### config.mk
export PLATFORM = ihp-sg13g2
export DESIGN_NAME = vmicro16_timer_multi_apb
export DESIGN_NICKNAME = d
export VERILOG_FILES = /design/src/rtl/vmicro16_timer_multi_apb_pkg.sv /design/src/rtl/vmicro16_timer_chan.sv /design/src/rtl/vmicro16_timer_multi_apb.sv
export SDC_FILE = /design/constraint.sdc
export NUM_CORES = 1
export LEC_CHECK = 0
export BUFFER_PORTS_ARGS = -buffer_cell sg13g2_buf_2
export CAP_MARGIN = 40
export CORE_MARGIN = 35
export CORE_UTILIZATION = 40
export DETAILED_ROUTE_END_ITERATION = 7
export HOLD_SLACK_MARGIN = 0.12
export PLACE_DENSITY_LB_ADDON = 0.15
export SKIP_LAST_GASP = 1
export SYNTH_ARGS = -nofsm -noshare
export SYNTH_HDL_FRONTEND = slang
export SYNTH_SLANG_ARGS = --single-unit
### constraint.sdc
create_clock -name clk -period 1.7 [get_ports clk]
set_clock_uncertainty 0.05 [all_clocks]
set_input_delay 0.085 -clock clk [delete_from_list [all_inputs] [get_ports clk]]
set_output_delay 0.085 -clock clk [all_outputs]
set_load 0.02 [all_outputs]
### src/rtl/vmicro16_timer_multi_apb_pkg.sv
// rtl/vmicro16_timer_multi_apb_pkg.sv - shared register map and CTRL bit layout for the multi-channel timer
// Contents:
//   TIMR_REG_*   per-channel register offsets (S_PADDR[1:0])
//   TIMR_CTRL_*  bit positions inside the CTRL register
package vmicro16_timer_multi_apb_pkg;

    localparam logic [1:0] TIMR_REG_LOAD = 2'd0;
    localparam logic [1:0] TIMR_REG_CTRL = 2'd1;
    localparam logic [1:0] TIMR_REG_PRES = 2'd2;
    localparam logic [1:0] TIMR_REG_STAT = 2'd3;

    localparam int TIMR_CTRL_EN       = 0;
    localparam int TIMR_CTRL_PERIODIC = 1;
    localparam int TIMR_CTRL_IE       = 2;
    localparam int TIMR_CTRL_WIDTH    = 3;

endpackage

### src/rtl/vmicro16_timer_chan.sv
// rtl/vmicro16_timer_chan.sv - one prescaled down-counter channel with its register file
// Ports:
//   clk, rst_n       clock, asynchronous active-low reset
//   wr_en_i          APB write to this channel in the access phase
//   reg_i            register offset (LOAD/CTRL/PRES/STAT)
//   wdata_i          APB write data
//   rdata_o          read value of the register selected by reg_i
//   pending_o, ie_o  expiry pending flag and interrupt enable, for the irq reduction
//   out_o            registered one-cycle expiry pulse
module vmicro16_timer_chan
    import vmicro16_timer_multi_apb_pkg::*;
#(
    parameter int DATA_WIDTH = 16,
    parameter int PRES_WIDTH = 16
) (
    input  logic                  clk,
    input  logic                  rst_n,
    input  logic                  wr_en_i,
    input  logic [1:0]            reg_i,
    input  logic [DATA_WIDTH-1:0] wdata_i,
    output logic [DATA_WIDTH-1:0] rdata_o,
    output logic                  pending_o,
    output logic                  ie_o,
    output logic                  out_o
);

    logic [DATA_WIDTH-1:0]      load_q, load_d;
    logic [DATA_WIDTH-1:0]      cnt_q, cnt_d;
    logic [TIMR_CTRL_WIDTH-1:0] ctrl_q, ctrl_d;
    logic [PRES_WIDTH-1:0]      pres_q, pres_d;
    logic [PRES_WIDTH-1:0]      pres_cnt_q, pres_cnt_d;
    logic                       pending_q, pending_d;
    logic                       out_q, out_d;

    logic wr_load, wr_ctrl, wr_pres, wr_stat;
    logic en, tick, expire;

    always_comb begin
        wr_load = wr_en_i && (reg_i == TIMR_REG_LOAD);
        wr_ctrl = wr_en_i && (reg_i == TIMR_REG_CTRL);
        wr_pres = wr_en_i && (reg_i == TIMR_REG_PRES);
        wr_stat = wr_en_i && (reg_i == TIMR_REG_STAT);

        en     = ctrl_q[TIMR_CTRL_EN];
        tick   = en && (pres_cnt_q == '0);
        expire = tick && (cnt_q == '0);

        load_d     = load_q;
        cnt_d      = cnt_q;
        ctrl_d     = ctrl_q;
        pres_d     = pres_q;
        pres_cnt_d = pres_q;

        // Prescaler free-runs only while enabled; when stopped it sits at
        // PRES so the first tick after enabling lands PRES+1 edges later.
        if (en) begin
            pres_cnt_d = tick ? pres_q : (pres_cnt_q - 1'b1);
        end

        if (tick) begin
            if (expire) begin
                if (ctrl_q[TIMR_CTRL_PERIODIC]) begin
                    cnt_d = load_q;
                end else begin
                    ctrl_d[TIMR_CTRL_EN] = 1'b0;
                end
            end else begin
                cnt_d = cnt_q - 1'b1;
            end
        end

        out_d = expire;
        // A new expiry in the same cycle as a clear keeps the flag set.
        pending_d = expire || (pending_q && !(wr_stat && wdata_i[0]));

        // Bus writes are applied last so they override the timer's own update.
        if (wr_load) begin
            load_d = wdata_i;
            cnt_d  = wdata_i;
        end
        if (wr_ctrl) begin
            ctrl_d = wdata_i[TIMR_CTRL_WIDTH-1:0];
        end
        if (wr_pres) begin
            pres_d     = wdata_i[PRES_WIDTH-1:0];
            pres_cnt_d = wdata_i[PRES_WIDTH-1:0];
        end
    end

    always_ff @(posedge clk or negedge rst_n) begin
        if (!rst_n) begin
            load_q     <= '0;
            cnt_q      <= '0;
            ctrl_q     <= '0;
            pres_q     <= '0;
            pres_cnt_q <= '0;
            pending_q  <= 1'b0;
            out_q      <= 1'b0;
        end else begin
            load_q     <= load_d;
            cnt_q      <= cnt_d;
            ctrl_q     <= ctrl_d;
            pres_q     <= pres_d;
            pres_cnt_q <= pres_cnt_d;
            pending_q  <= pending_d;
            out_q      <= out_d;
        end
    end

    // LOAD reads back the live counter, not the reload value.
    always_comb begin
        rdata_o = '0;
        case (reg_i)
            TIMR_REG_LOAD: rdata_o = cnt_q;
            TIMR_REG_CTRL: rdata_o[TIMR_CTRL_WIDTH-1:0] = ctrl_q;
            TIMR_REG_PRES: rdata_o[PRES_WIDTH-1:0] = pres_q;
            default:       rdata_o[0] = pending_q;
        endcase
    end

    assign pending_o = pending_q;
    assign ie_o      = ctrl_q[TIMR_CTRL_IE];
    assign out_o     = out_q;

endmodule

### src/rtl/vmicro16_timer_multi_apb.sv
// rtl/vmicro16_timer_multi_apb.sv - multi-channel APB timer: address decode, read mux and irq reduction
// Ports:
//   clk, reset       clock, asynchronous active-low reset
//   S_PADDR          {channel, register offset}
//   S_PWRITE, S_PSELx, S_PENABLE, S_PWDATA   APB request
//   S_PRDATA, S_PREADY                       APB response, zero wait states
//   out              per-channel one-cycle expiry pulses
//   irq              OR over channels of pending & IE
module vmicro16_timer_multi_apb
    import vmicro16_timer_multi_apb_pkg::*;
#(
    parameter int DATA_WIDTH = 16,
    parameter int CHANNELS   = 4,
    parameter int PRES_WIDTH = 16
) (
    input  logic                         clk,
    input  logic                         reset,
    input  logic [$clog2(CHANNELS)+1:0]  S_PADDR,
    input  logic                         S_PWRITE,
    input  logic                         S_PSELx,
    input  logic                         S_PENABLE,
    input  logic [DATA_WIDTH-1:0]        S_PWDATA,
    output logic [DATA_WIDTH-1:0]        S_PRDATA,
    output logic                         S_PREADY,
    output logic [CHANNELS-1:0]          out,
    output logic                         irq
);

    localparam int CH_W = $clog2(CHANNELS);

    logic                  access;
    logic [CH_W-1:0]       chan_sel;
    logic [1:0]            reg_sel;
    logic [DATA_WIDTH-1:0] chan_rdata [CHANNELS];
    logic [CHANNELS-1:0]   pending;
    logic [CHANNELS-1:0]   ie;

    assign access   = S_PSELx && S_PENABLE;
    assign chan_sel = S_PADDR[CH_W+1:2];
    assign reg_sel  = S_PADDR[1:0];

    for (genvar g = 0; g < CHANNELS; g++) begin : g_chan
        vmicro16_timer_chan #(
            .DATA_WIDTH (DATA_WIDTH),
            .PRES_WIDTH (PRES_WIDTH)
        ) u_chan (
            .clk       (clk),
            .rst_n     (reset),
            .wr_en_i   (access && S_PWRITE && (chan_sel == CH_W'(g))),
            .reg_i     (reg_sel),
            .wdata_i   (S_PWDATA),
            .rdata_o   (chan_rdata[g]),
            .pending_o (pending[g]),
            .ie_o      (ie[g]),
            .out_o     (out[g])
        );
    end

    // CHANNELS is a power of two, so every chan_sel value maps to a channel.
    assign S_PRDATA = access ? chan_rdata[chan_sel] : '0;
    assign S_PREADY = access;
    assign irq      = |(pending & ie);

endmodule

### ihp-sg13g2_excerpts/config.mk
# From ihp-sg13g2/config.mk (excerpt)
# The design's config.mk overrides what is set with ?=.
export DONT_USE_CELLS += \
sg13g2_lgcp_1 \
sg13g2_sighold \
sg13g2_slgcp_1 \
sg13g2_dfrbp_2
export IO_PLACER_V ?= Metal2
export IO_PLACER_H ?= Metal3
export MIN_ROUTING_LAYER    ?= Metal2
export MAX_ROUTING_LAYER    ?= Metal5
### ihp-sg13g2_excerpts/tech.lef
# From ihp-sg13g2/lef/sg13g2_tech.lef (excerpt)
LAYER Metal2
  TYPE ROUTING ;
  DIRECTION VERTICAL ;
  PITCH 0.48 ;
  WIDTH 0.20 ;
END Metal2
LAYER Metal3
  TYPE ROUTING ;
  DIRECTION HORIZONTAL ;
  PITCH 0.42 ;
  WIDTH 0.20 ;
END Metal3
LAYER Metal4
  TYPE ROUTING ;
  DIRECTION VERTICAL ;
  PITCH 0.48 ;
  WIDTH 0.20 ;
END Metal4
LAYER Metal5
  TYPE ROUTING ;
  DIRECTION HORIZONTAL ;
  PITCH 0.42 ;
  WIDTH 0.20 ;
END Metal5
# From ihp-sg13g2/lef/sg13g2_stdcell.lef (excerpt)
SITE CoreSite
  CLASS CORE ;
  SIZE 0.48 BY 3.78 ;
END CoreSite
### ihp-sg13g2_excerpts/setRC.tcl
# From ihp-sg13g2/setRC.tcl (excerpt)
# Resistance in kohm and capacitance in pF, per um of wire. Final timing uses extracted values instead.
set_layer_rc -layer Metal2 -resistance 2.53519E-03 -capacitance 1.69121E-04
set_layer_rc -layer Metal3 -resistance 1.54329E-03 -capacitance 1.82832E-04
set_layer_rc -layer Metal4 -resistance 6.31424E-04 -capacitance 1.66454E-04
set_layer_rc -layer Metal5 -resistance 6.84051E-04 -capacitance 8.57431E-05
set_wire_rc -signal -resistance 2.07259E-03 -capacitance 1.73072E-04
set_wire_rc -clock -resistance 2.48603E-03 -capacitance 1.44812E-04
### ihp-sg13g2_excerpts/cells.lib
/* Parts of the Liberty data used for synthesis and timing (excerpt, values as in the source). It
   holds, for a selection of cell families, the type with the most instances after synthesis of the
   first run. Some cells of the worst setup path after layout of the first run are included. Delay
   tables are given for some arcs of that path, cut to the rows and columns near its slews and
   loads. Other cells, attributes and tables are omitted. */
/* ihp-sg13g2/lib/sg13g2_stdcell_typ_1p20V_25C.lib */
library (sg13g2_stdcell_typ_1p20V_25C) {
  delay_model : table_lookup;
  capacitive_load_unit (1,pf);
  leakage_power_unit : "1pW";
  time_unit : "1ns";
  voltage_unit : "1V";
  nom_temperature : 25;
  nom_voltage : 1.2;
  operating_conditions (sg13g2_stdcell_typ_1p20V_25C) {
    process : 1;
    temperature : 25;
    voltage : 1.2;
  }
  lu_table_template (TIMING_DELAY_7x7ds1) {
    variable_1 : input_net_transition;
    variable_2 : total_output_net_capacitance;
  }
  cell (sg13g2_buf_1) {
    area : 7.2576;
    pin (X) {
      direction : "output";
      function : "A";
      timing () {
        related_pin : "A";
        timing_sense : positive_unate;
        timing_type : combinational;
        cell_rise (TIMING_DELAY_7x7ds1) {
          index_1 ("0.0966, 0.174");
          index_2 ("0.001, 0.0234, 0.039");
          values ( \
            "0.0829743, 0.149228, 0.192875", \
            "0.103788, 0.170779, 0.214343" \
          );
        }
      }
    }
    pin (A) {
      direction : "input";
      capacitance : 0.00226339;
    }
  }
  cell (sg13g2_dfrbpq_1) {
    area : 48.9888;
    cell_leakage_power : 510.516;
    pin (Q) {
      direction : "output";
      function : "IQ";
    }
    pin (CLK) {
      direction : "input";
      capacitance : 0.00276968;
    }
    pin (D) {
      direction : "input";
      capacitance : 0.00141962;
    }
    pin (RESET_B) {
      direction : "input";
      capacitance : 0.00508666;
    }
    ff (IQ,IQN) {
      clear : "RESET_B'";
      clocked_on : "CLK";
      next_state : "D";
    }
  }
  cell (sg13g2_nand2_1) {
    area : 7.2576;
    cell_leakage_power : 81.2456;
    pin (Y) {
      direction : "output";
      function : "!(A*B)";
    }
    pin (A) {
      direction : "input";
      capacitance : 0.00288593;
    }
    pin (B) {
      direction : "input";
      capacitance : 0.00297812;
    }
  }
  cell (sg13g2_nand3_1) {
    area : 9.072;
    pin (Y) {
      direction : "output";
      function : "!(A*B*C)";
      timing () {
        related_pin : "B";
        timing_sense : negative_unate;
        timing_type : combinational;
        cell_rise (TIMING_DELAY_7x7ds1) {
          index_1 ("0.0966, 0.174, 0.3294");
          index_2 ("0.001, 0.0234, 0.039");
          values ( \
            "0.057047, 0.136423, 0.18092", \
            "0.0721303, 0.171405, 0.220565", \
            "0.0919035, 0.226326, 0.287454" \
          );
        }
      }
    }
    pin (A) {
      direction : "input";
      capacitance : 0.00287977;
    }
    pin (B) {
      direction : "input";
      capacitance : 0.00300949;
    }
    pin (C) {
      direction : "input";
      capacitance : 0.00297917;
    }
  }
  cell (sg13g2_nor4_1) {
    area : 10.8864;
    pin (Y) {
      direction : "output";
      function : "!(A+B+C+D)";
      timing () {
        related_pin : "B";
        timing_sense : negative_unate;
        timing_type : combinational;
        cell_rise (TIMING_DELAY_7x7ds1) {
          index_1 ("0.0186, 0.0966");
          index_2 ("0.001, 0.0234");
          values ( \
            "0.110973, 0.377816", \
            "0.136035, 0.404107" \
          );
        }
      }
    }
    pin (A) {
      direction : "input";
      capacitance : 0.00298675;
    }
    pin (B) {
      direction : "input";
      capacitance : 0.003003;
    }
    pin (C) {
      direction : "input";
      capacitance : 0.00297233;
    }
    pin (D) {
      direction : "input";
      capacitance : 0.00283259;
    }
  }
  cell (sg13g2_o21ai_1) {
    area : 9.072;
    cell_leakage_power : 126.64;
    pin (Y) {
      direction : "output";
      function : "!((A1+A2)*B1)";
    }
    pin (A1) {
      direction : "input";
      capacitance : 0.00337155;
    }
    pin (A2) {
      direction : "input";
      capacitance : 0.0033406;
    }
    pin (B1) {
      direction : "input";
      capacitance : 0.00320963;
    }
  }
  cell (sg13g2_or3_1) {
    area : 12.7008;
    pin (X) {
      direction : "output";
      function : "(A+B+C)";
      timing () {
        related_pin : "B";
        timing_sense : positive_unate;
        timing_type : combinational;
        cell_fall (TIMING_DELAY_7x7ds1) {
          index_1 ("0.0186, 0.0966, 0.174");
          index_2 ("0.001, 0.0234");
          values ( \
            "0.128107, 0.203094", \
            "0.156272, 0.231527", \
            "0.177169, 0.254006" \
          );
        }
      }
    }
    pin (A) {
      direction : "input";
      capacitance : 0.00259423;
    }
    pin (B) {
      direction : "input";
      capacitance : 0.00252763;
    }
    pin (C) {
      direction : "input";
      capacitance : 0.00240308;
    }
  }
}
; ---- Word-level counts from Yosys, hierarchy flattened
; Index checks and enable logic that the tools add are counted.
[totals]
register_bits = 276
output_inout_bits = 22
word_cells = 194
[op_classes]
reduce_logical = 77
n_eq_ne = 14
add_sub_neg = 8
mux = 60
n_bitwise = 2
magnitude_cmp = 1
[ops]
columns = cell, count
row1 = $mux W16, 31
row2 = $logic_not A16 Y1, 8
row3 = $sub A16 B1 Y16 const B, 8
row4 = $pmux W13 S2, 4
row5 = $logic_and A1 B1 Y1, 38
row6 = $bmux W16 S2, 1
row7 = $pmux W2 S3, 4
row8 = $reduce_bool A2 Y1, 12
row9 = $mux W1, 16
row10 = $ne A3 B2 Y1 const B, 4
row11 = $pmux W1 S3, 4
row12 = $reduce_and A3 Y1, 4
row13 = $eq A2 B2 Y1 const B, 4
row14 = $ne A2 B2 Y1 const B, 4
row15 = $reduce_and A2 Y1, 4
row16 = $and A4 B4 Y4, 1
row17 = $eq A2 B1 Y1 const B, 2
row18 = $logic_not A1 Y1, 4
row19 = $logic_not A2 Y1, 2
row20 = $logic_or A1 B1 Y1, 4
row21 = $reduce_or A4 Y1, 1
row22 = $ge A3 B3 Y1 const B, 1
row23 = $not A2 Y3, 1

; ---- Depth between registers and ports, before layout
; Gate-level depths: netlist of the first run.
[logic_depth]
ltp_word = 8
mapped_depth = 12
ltp_nobuf = 7

; ---- Modules after synthesis
; From an unflattened synthesis of the first run, not the netlist that was laid out.
[hier_totals]
cells_unflattened = 1705
area_unflattened_um2 = 29052.9
[modules_own_cells]
columns = mod, cells_per_inst, area_per_inst_um2, seq_area_each_um2, instances
row1 = vmicro16_timer_chan, 414, 7014.2, 3380.2, 4
row2 = vmicro16_timer_multi_apb, 49, 996.0, 0.0, 1

; ---- Worst setup path after synthesis of the first run
; OpenSTA, ideal clock, no wires.
[synth_timing]
kind = register -> register
startpoint = register g_chan[1].u_chan.pres_cnt_q[0]
endpoint = register g_chan[1].u_chan.cnt_q[6]
path_slack_ns = 0.188
required_ns = 1.528
path_stages_with_launch = 10
arrival_ns = 1.340
path_cell_list = dfrbpq_1 > buf_8 > nor4_2 > nand2_2 > buf_8 > or3_1 > buf_4 > nor4_2 > mux2_1 > mux2_1
[synth_via]
elab_chain_cells = 6
[synth_rtl]
columns = item, line
row1 = start: declaration, vmicro16_timer_chan.sv:31  ; logic [PRES_WIDTH-1:0] pres_cnt_q, pres_cnt_d;
row2 = start signal: assignment, vmicro16_timer_chan.sv:104  ; pres_cnt_q <= pres_cnt_d;
row3 = $logic_not A16 Y1 *, vmicro16_timer_chan.sv:45  ; tick = en && (pres_cnt_q == '0);
row4 = $logic_and A1 B1 Y1 *, vmicro16_timer_chan.sv:45
row5 = $logic_and A1 B1 Y1, vmicro16_timer_chan.sv:46  ; expire = tick && (cnt_q == '0);
row6 = $mux W16, vmicro16_timer_chan.sv:61  ; if (expire) begin
row7 = $mux W16, vmicro16_timer_chan.sv:60  ; if (tick) begin
row8 = $mux W16, vmicro16_timer_chan.sv:77  ; if (wr_load) begin
row9 = end signal: assignment, vmicro16_timer_chan.sv:101  ; cnt_q <= cnt_d;
row10 = end: declaration, vmicro16_timer_chan.sv:28  ; logic [DATA_WIDTH-1:0] cnt_q, cnt_d;
; Every way passes the cells marked *; elsewhere a longest branch is shown, timed or not. The select of a mux whose other input is x is not followed.
; A chain may end at the register's enable or synchronous reset.

; ---- Worst setup path after layout of the first run
[layout_timing]
startpoint = register g_chan[0].u_chan.pres_cnt_q[0]
endpoint = register g_chan[0].u_chan.cnt_q[9]
[layout_via]
elab_chain_cells = 6
[layout_rtl]
columns = item, line
row1 = start: declaration, vmicro16_timer_chan.sv:31
row2 = start signal: assignment, vmicro16_timer_chan.sv:104
row3 = $logic_not A16 Y1 *, vmicro16_timer_chan.sv:45
row4 = $logic_and A1 B1 Y1 *, vmicro16_timer_chan.sv:45
row5 = $logic_and A1 B1 Y1, vmicro16_timer_chan.sv:46
row6 = $mux W16, vmicro16_timer_chan.sv:61
row7 = $mux W16, vmicro16_timer_chan.sv:60
row8 = $mux W16, vmicro16_timer_chan.sv:77
row9 = end signal: assignment, vmicro16_timer_chan.sv:101
row10 = end: declaration, vmicro16_timer_chan.sv:28
; Marked as above.

; ---- Cells and area after synthesis of the first run, for the excerpt's cell types
[synth_cells_by_type]
columns = lib_cell, count, total_area_um2
row1 = dfrbpq_1, 276, 13520.9
row2 = o21ai_1, 203, 1841.6
row3 = nand2_1, 191, 1386.2
row4 = buf_1, 132, 958.0
row5 = nand3_1, 66, 598.8
row6 = nor4_1, 21, 228.6
row7 = or3_1, 10, 127.0
row8 = types not in the excerpt (29), 890, 10181.9
row9 = all cells, 1789, 28843.0

; ---- Slew, load and delay along the final worst setup path of the first run
; Extracted parasitics: loads include the wires, and delays are computed at the effective capacitance, not at the whole load.
[layout_path_start]
kind = register -> register
launch_clk_at_ns = 0.3152
[layout_arcs]
columns = lib_cell, arc, edge_in_out, wire_delay_in_ns, in_slew_ns, load_pF, arc_delay_ns
row1 = dfrbpq_1, CLK to Q, rise to fall, 0.0000, 0.0254, 0.0259, 0.2178
row2 = nor4_1, B to Y, fall to rise, 0.0002, 0.0852, 0.0050, 0.1805
row3 = buf_1, A to X, rise to rise, 0.0000, 0.1443, 0.0120, 0.1286
row4 = nand3_1, A to Y, rise to fall, 0.0002, 0.0599, 0.0048, 0.0817
row5 = buf_1, A to X, fall to fall, 0.0000, 0.0791, 0.0273, 0.1428
row6 = or3_1, B to X, fall to fall, 0.0004, 0.0906, 0.0114, 0.1890
row7 = nor2_2, A to Y, fall to rise, 0.0001, 0.0603, 0.0356, 0.1578
row8 = buf_8, A to X, rise to rise, 0.0010, 0.1602, 0.0366, 0.1282
row9 = nand4_1, D to Y, rise to fall, 0.0004, 0.0368, 0.0053, 0.1230
row10 = nand3_1, B to Y, fall to rise, 0.0000, 0.1161, 0.0032, 0.0690
[layout_path_end]
arrival_ns = 1.7362
required_ns = 1.8400
path_slack_ns = 0.1038

==> results.cfg, run 1 <==
[final_layout]
synthToLayoutAreaGrowth_pct = 10.1
fillers = 4236
layout.cells.non_filler = 1940
seqCellArea_um2 = 13500
drive_above_1_share = 0.0954
commonest_non_fill_non_tap_cell_in_the_layout = dfrbpq_1
fin_util = 0.447
final_cell_mix = 276 x dfrbpq_1, 218 x buf_1, 203 x o21ai_1
multi_input_comb_area_um2 = 12600
antenna_cells = 0
nNetsFinal = 1961

[worst_setup_path]
crit_path_cell_trace = nor4_1 > buf_1 > nand3_1 > buf_1 > or3_1 > nor2_2 > buf_8 > nand4_1 > nand3_1
crit_fanout = 8
timing.critical_path.required_ns = 1.84
worst-endpoint-arrival_ns = 1.74
critPathSlowestCell = dfrbpq_1
regToRegSetupSlack_ns = 0.10
worst_setup_path_end_kind = register
critPathKind = reg -> reg
worstSetupStartpointType = register
critical-path-max-stage-delay_ns = 0.22

[timing]
unrepaired_setup_endpoints_after_global_routing = false
fmax_mhz = 626
timing.setup.tns_ns = 0
worst_hold_margin_ns = 0.178
timing_max_transition_violations_final = 0
finalHoldViolations = 0
final-setup-viol-count = 0
tightest_slew_ns = 0.417
fin_crit_ns = 1.60
drv_fanout = 0
relative_slew_margins = 0.834
final.period_utilization = 0.939

[routing]
detailroute.wirelength.metal4_um = 2570
detailroute.via_count = 13100
ant_nets = 0
wire_per_inst_um = 35.7
first_pass_iters = 5
detail_route.wirelength_um = 69200
drc = 0
detail_routed_via_count_per_cell = 6.75
detail_route.iter0.violations = 705
metal3RoutedLength_um = 31200
metal2Wirelength_um = 35400

[placed_design]
gpl.final_weighted_congestion = 0.515
hpwl_um = 53700
dp.cells = 1865
io_buffer_count = 46

[global_route]
grt_pass1_vias = 13100
number_of_antenna_violations_at_the_first_check_in_global_routing = 0
total_routing_resource_utilization_after_global_routing = 0.0762
grt_max_degree = 9
wire_length_of_the_first_global_routing_pass_um = 101000
grt.overflow.total = 0

[yosys]
synth_seq_cells = 276
yosys-top-cells-area = dfrbpq_1 47%, o21ai_1 6.4%, mux2_1 6.1%, nand2_1 4.8%, buf_1 3.3%
synth_largest_type_area_fraction = 0.469
netlist-cell-type-count = 36
post_synth.cell_area_avg_um2 = 16.1
synthesis.nets = 1814
yosysWarningCount = 1
synth.largest_area_cell = dfrbpq_1
netlist_area_um2 = 28800
yosysSeqAreaShare = 0.469
syn_inst = 1789

[clocking]
clk_sink_count = 276
clkTransAtPathRegs_ns = 0.03
cell_at_the_root_of_the_clock_tree = buf_8
insertion_delay_ns = 0.32
cts_max_path_buffers = 3
tritoncts = built
tritoncts.num_buffers = 44
cts-htree-levels = 3

[die]
floorplan.die_area_um2 = 115000
taps = 0
floorplan.initialDensity = 0.406
placement_rows = 70
io_pins = 47
die-width_um = 339
die_height_um = 339
floorplan.core_area_um2 = 71000

[power_and_ir_drop]
ir_drop_mv = 17.1
p_leak_nw = 2630
powerDensity_nw_per_um2 = 616

[worst_hold_path]
hold_path_class = in -> reg

[flow_run]
timing.max_cap.violations = 0

[status]
status = finished clean
## cells in the mapped netlist
cell      number
dfrbpq_1     276
o21ai_1      203
nand2_1      191
buf_1        132
inv_1        117
mux2_1        97
a21oi_1       88
nor2_1        75
buf_2         72
a21o_1        66
nand3_1       66
a22oi_1       62
nor3_1        44
xor2_1        33
xnor2_1       30
buf_4         28
a221oi_1      26
nand2b_1      26
nor2b_1       24
nor4_1        21
or2_1         15
and2_1        13
mux4_1        13
nor4_2        13
nand4_1       11
or3_1         10
buf_8          7
or4_1          6
and3_1         5
nor3_2         5
and4_1         3
nand2_2        3
nand3b_1       3
a21oi_2        2
nor2_2         2
and3_2         1
## through the flow
step	power [mW]	setup slack, ns	cell area, um2
5_1_grt	20.3	0.00299	31800
4_1_cts	19.6	0.0181	31600
3_3_place_gp	13.7	0.0938	29300
2_1_floorplan	12.9	0.188	28800
3_5_place_dp	13.7	0.0670	29300
6_report	19.6	0.104	31800
## layer usage
metal	up-vias	GRT usage	part of all wire
Metal1	6619	-	-
Metal2	6155	0.182	0.51
Metal3	307	0.126	0.45
Metal4	16	0.00249	0.037
Metal5	-	0	0.0017
## registers in the layout, summed over array words and instances (netlist names)
register                  cells
g_chan.u_chan.pres_q         64
g_chan.u_chan.pres_cnt_q     64
g_chan.u_chan.ctrl_q         12
g_chan.u_chan.cnt_q          64
g_chan.u_chan.load_q         64
g_chan.u_chan.out_o           4
g_chan.u_chan.pending_o       4
## power by group
part,switching [mW],internal (mW)
clock network,2.03,3.80
logic,1.43,1.27
registers,0.762,10.3
total,4.22,15.4
## critical path, delay by kind of cell, from the launching register on
family / cells / cell delay, ns
flops: 1 / 0.22
buf+inv: 3 / 0.40
simple gates: 6 / 0.80
## cells by family (layout without fill, tap and decap cells)
family / count (synthesis) / in the layout / synth area share
simple gates: 537 / 537 / 0.166
mux: 110 / 110 / 0.0782
flops: 276 / 276 / 0.469
compound gates: 447 / 447 / 0.158
xor+xnor: 63 / 63 / 0.0317
buf+inv: 356 / 507 / 0.0978
## worst paths after layout
path | from | to | cells after the start
min | S_PWRITE | g_chan[0].u_chan.pres_cnt_q[9] | 5
min reg2reg | g_chan[2].u_chan.load_q[15] | g_chan[2].u_chan.load_q[15] | 2
min in group asynchronous | reset | g_chan[2].u_chan.load_q[4] | 3
max in group asynchronous | reset | g_chan[0].u_chan.pres_q[9] | 4
max | g_chan[0].u_chan.pres_cnt_q[0] | g_chan[0].u_chan.cnt_q[9] | 9
max reg2reg | g_chan[0].u_chan.pres_cnt_q[0] | g_chan[0].u_chan.cnt_q[9] | 9
## layout make-up
class	instances	area share
clock buffers	49	0.0638
inverters	117	0.0201
clock inverters	1	0.000343
flip-flops and latches	276	0.426
repair buffers	340	0.0944
multi-input cells	1157	0.396
## what timing repair did
action                     in CTS  in global routing
gates resized for setup         0                  7
setup endpoints to repair       0                 19
setup buffers                   0                  5
hold endpoints to repair      126                  1
hold buffers                   19                  1
Note: power is estimated with default switching activity, not from simulation.
==> run 2: changes to the inputs <==
--- a/config.mk
+++ b/config.mk
@@ -9,6 +9,7 @@
 export CAP_MARGIN = 40
 export CORE_MARGIN = 35
 export CORE_UTILIZATION = 40
+export CTS_BUF_LIST = sg13g2_buf_4
 export DETAILED_ROUTE_END_ITERATION = 7
 export HOLD_SLACK_MARGIN = 0.12
 export PLACE_DENSITY_LB_ADDON = 0.15
==> results.cfg, run 2 (synthesis gave the netlist of run 1 again) <==
[timing]
tightest_slew_ns = 0.393
finalHoldViolations = 0
final-setup-viol-count = 0
timing_max_transition_violations_final = 0
fin_crit_ns = 1.63
final.period_utilization = 0.957
relative_slew_margins = 0.843
fmax_mhz = 615
unrepaired_setup_endpoints_after_global_routing = true
drv_fanout = 0
worst_hold_margin_ns = 0.180

[routing]
detailroute.via_count = 13100
detail_route.iter0.violations = 732
wire_per_inst_um = 34.7
metal2Wirelength_um = 35400
detail_route.wirelength_um = 69600
drc = 0
metal3RoutedLength_um = 31600
detail_routed_via_count_per_cell = 6.52
first_pass_iters = 5
ant_nets = 0
detailroute.wirelength.metal4_um = 2680

[worst_setup_path]
timing.critical_path.required_ns = 1.95
worstSetupStartpointType = input pin
crit_fanout = 8
critPathKind = in -> reg
crit_path_cell_trace = dlygate4sd3_1 > buf_2 > nand4_1 > dlygate4sd3_1 > nor2_1 > buf_8 > buf_1 > or2_1 > o21ai_1
worst-endpoint-arrival_ns = 1.88
critical_path.top_delay_family = buffers and inverters
critical_path_buf_inv_count = 5
critical_path.most_common_cell = dlygate4sd3_1
critical-path-max-stage-delay_ns = 0.49
critPathSlowestCell = dlygate4sd3_1
worst_setup_path_end_kind = register

[power_and_ir_drop]
ir_drop_mv = 6.81
finalPower_mw = 17.0
powerDensity_nw_per_um2 = 546
p_leak_nw = 2630

[die]
io_pins = 47
taps = 0
die-width_um = 339
die_height_um = 339
placement_rows = 70
floorplan.core_area_um2 = 71000
floorplan.initialDensity = 0.406
floorplan.die_area_um2 = 115000

[global_route]
grt_pass1_vias = 13300
grt_max_degree = 9
total_routing_resource_utilization_after_global_routing = 0.0767
wire_length_of_the_first_global_routing_pass_um = 101000
number_of_antenna_violations_at_the_first_check_in_global_routing = 0
grt.overflow.total = 0

[final_layout]
antenna_cells = 0
synthToLayoutAreaGrowth_pct = 7.86
fillers = 4333
final_cell_mix = 270 x dfrbpq_1, 219 x buf_1, 203 x o21ai_1
commonest_non_fill_non_tap_cell_in_the_layout = dfrbpq_1
nNetsFinal = 1993
drive_above_1_share = 0.117

[worst_hold_path]
hold_path_class = in -> reg

[flow_run]
timing.max_cap.violations = 0

[placed_design]
gpl.final_weighted_congestion = 0.515
io_buffer_count = 46
hpwl_um = 53700

[clocking]
clk_sink_count = 276
cell_at_the_root_of_the_clock_tree = buf_4
insertion_delay_ns = 0.44
tritoncts.num_buffers = 60
cts_max_path_buffers = 3
clkTransAtPathRegs_ns = 0.04
cts-htree-levels = 3
tritoncts = built

[status]
status = finished clean
run 2: area by class of cell:
type                            count  area, um2  area share
Clock inverter                     37        241     0.00776
Inverter                          117        637      0.0205
Timing Repair Buffer              356       3180       0.102
Clock buffer                       65        943      0.0303
Sequential cell                   276      13500       0.435
Multi-Input combinational cell   1157      12600       0.404
run 2: through the flow:
step / setup TNS [ns] / cells / worst slack [ns] / instance area [um2] / util
6_report: 0 / 2008 / 0.0739 / 31100 / 0.438
5_1_grt: -0.0506 / 2008 / -0.0261 / 31100 / 0.438
4_1_cts: 0 / 1992 / 0.0251 / 30900 / 0.435
3_5_place_dp: 0 / 1865 / 0.0670 / 29300 / 0.413
3_3_place_gp: 0 / 1865 / 0.0938 / 29300 / 0.413
2_1_floorplan: 0 / 1789 / 0.188 / 28800 / -
run 2: timing repair:
| item | 4_1_cts | 5_1_grt |
|---|---|---|
| endpoints found under the hold margin | 217 | 0 |
| setup endpoints to repair | 3 | 28 |
| resized for setup | 3 | 24 |
| hold buffers | 25 | 0 |
| pin swaps | 0 | 8 |
| setup buffers | 0 | 16 |
run 2: routing by layer:
layer | up-vias | GRT usage | part of all wire
Metal5 | - | 0 | 0.00016
Metal4 | 4 | 0.00285 | 0.039
Metal3 | 292 | 0.127 | 0.45
Metal2 | 6093 | 0.182 | 0.51
Metal1 | 6711 | - | -
run 2: power by group:
| part | internal (mW) | switching [mW] |
|---|---|---|
| clock | 1.49 | 1.76 |
| sequential | 10.2 | 0.761 |
| combinational | 1.30 | 1.44 |
run 2: final timing paths:
check	depth (start not counted)	start	slack, ns	end
setup reg to reg	9	g_chan[0].u_chan.pres_cnt_q[1]	0.09	g_chan[0].u_chan.cnt_q[9]
hold reg to reg	2	g_chan[2].u_chan.load_q[15]	0.24	g_chan[2].u_chan.load_q[15]
setup / recovery	9	S_PWRITE	0.07	g_chan[3].u_chan.pres_cnt_q[11]
max in group asynchronous	4	reset	0.73	g_chan[0].u_chan.pres_q[15]
min in group asynchronous	3	reset	0.40	g_chan[2].u_chan.load_q[6]
hold / removal	5	S_PADDR[2]	0.18	g_chan[0].u_chan.pres_cnt_q[9]
run 2: tightest hold or removal path: stages:
cell and delay [ns]:
buf_2 0.11, nand3b_1 0.14, nand2b_1 0.14, nor3_1 0.08
a21o_1 0.08
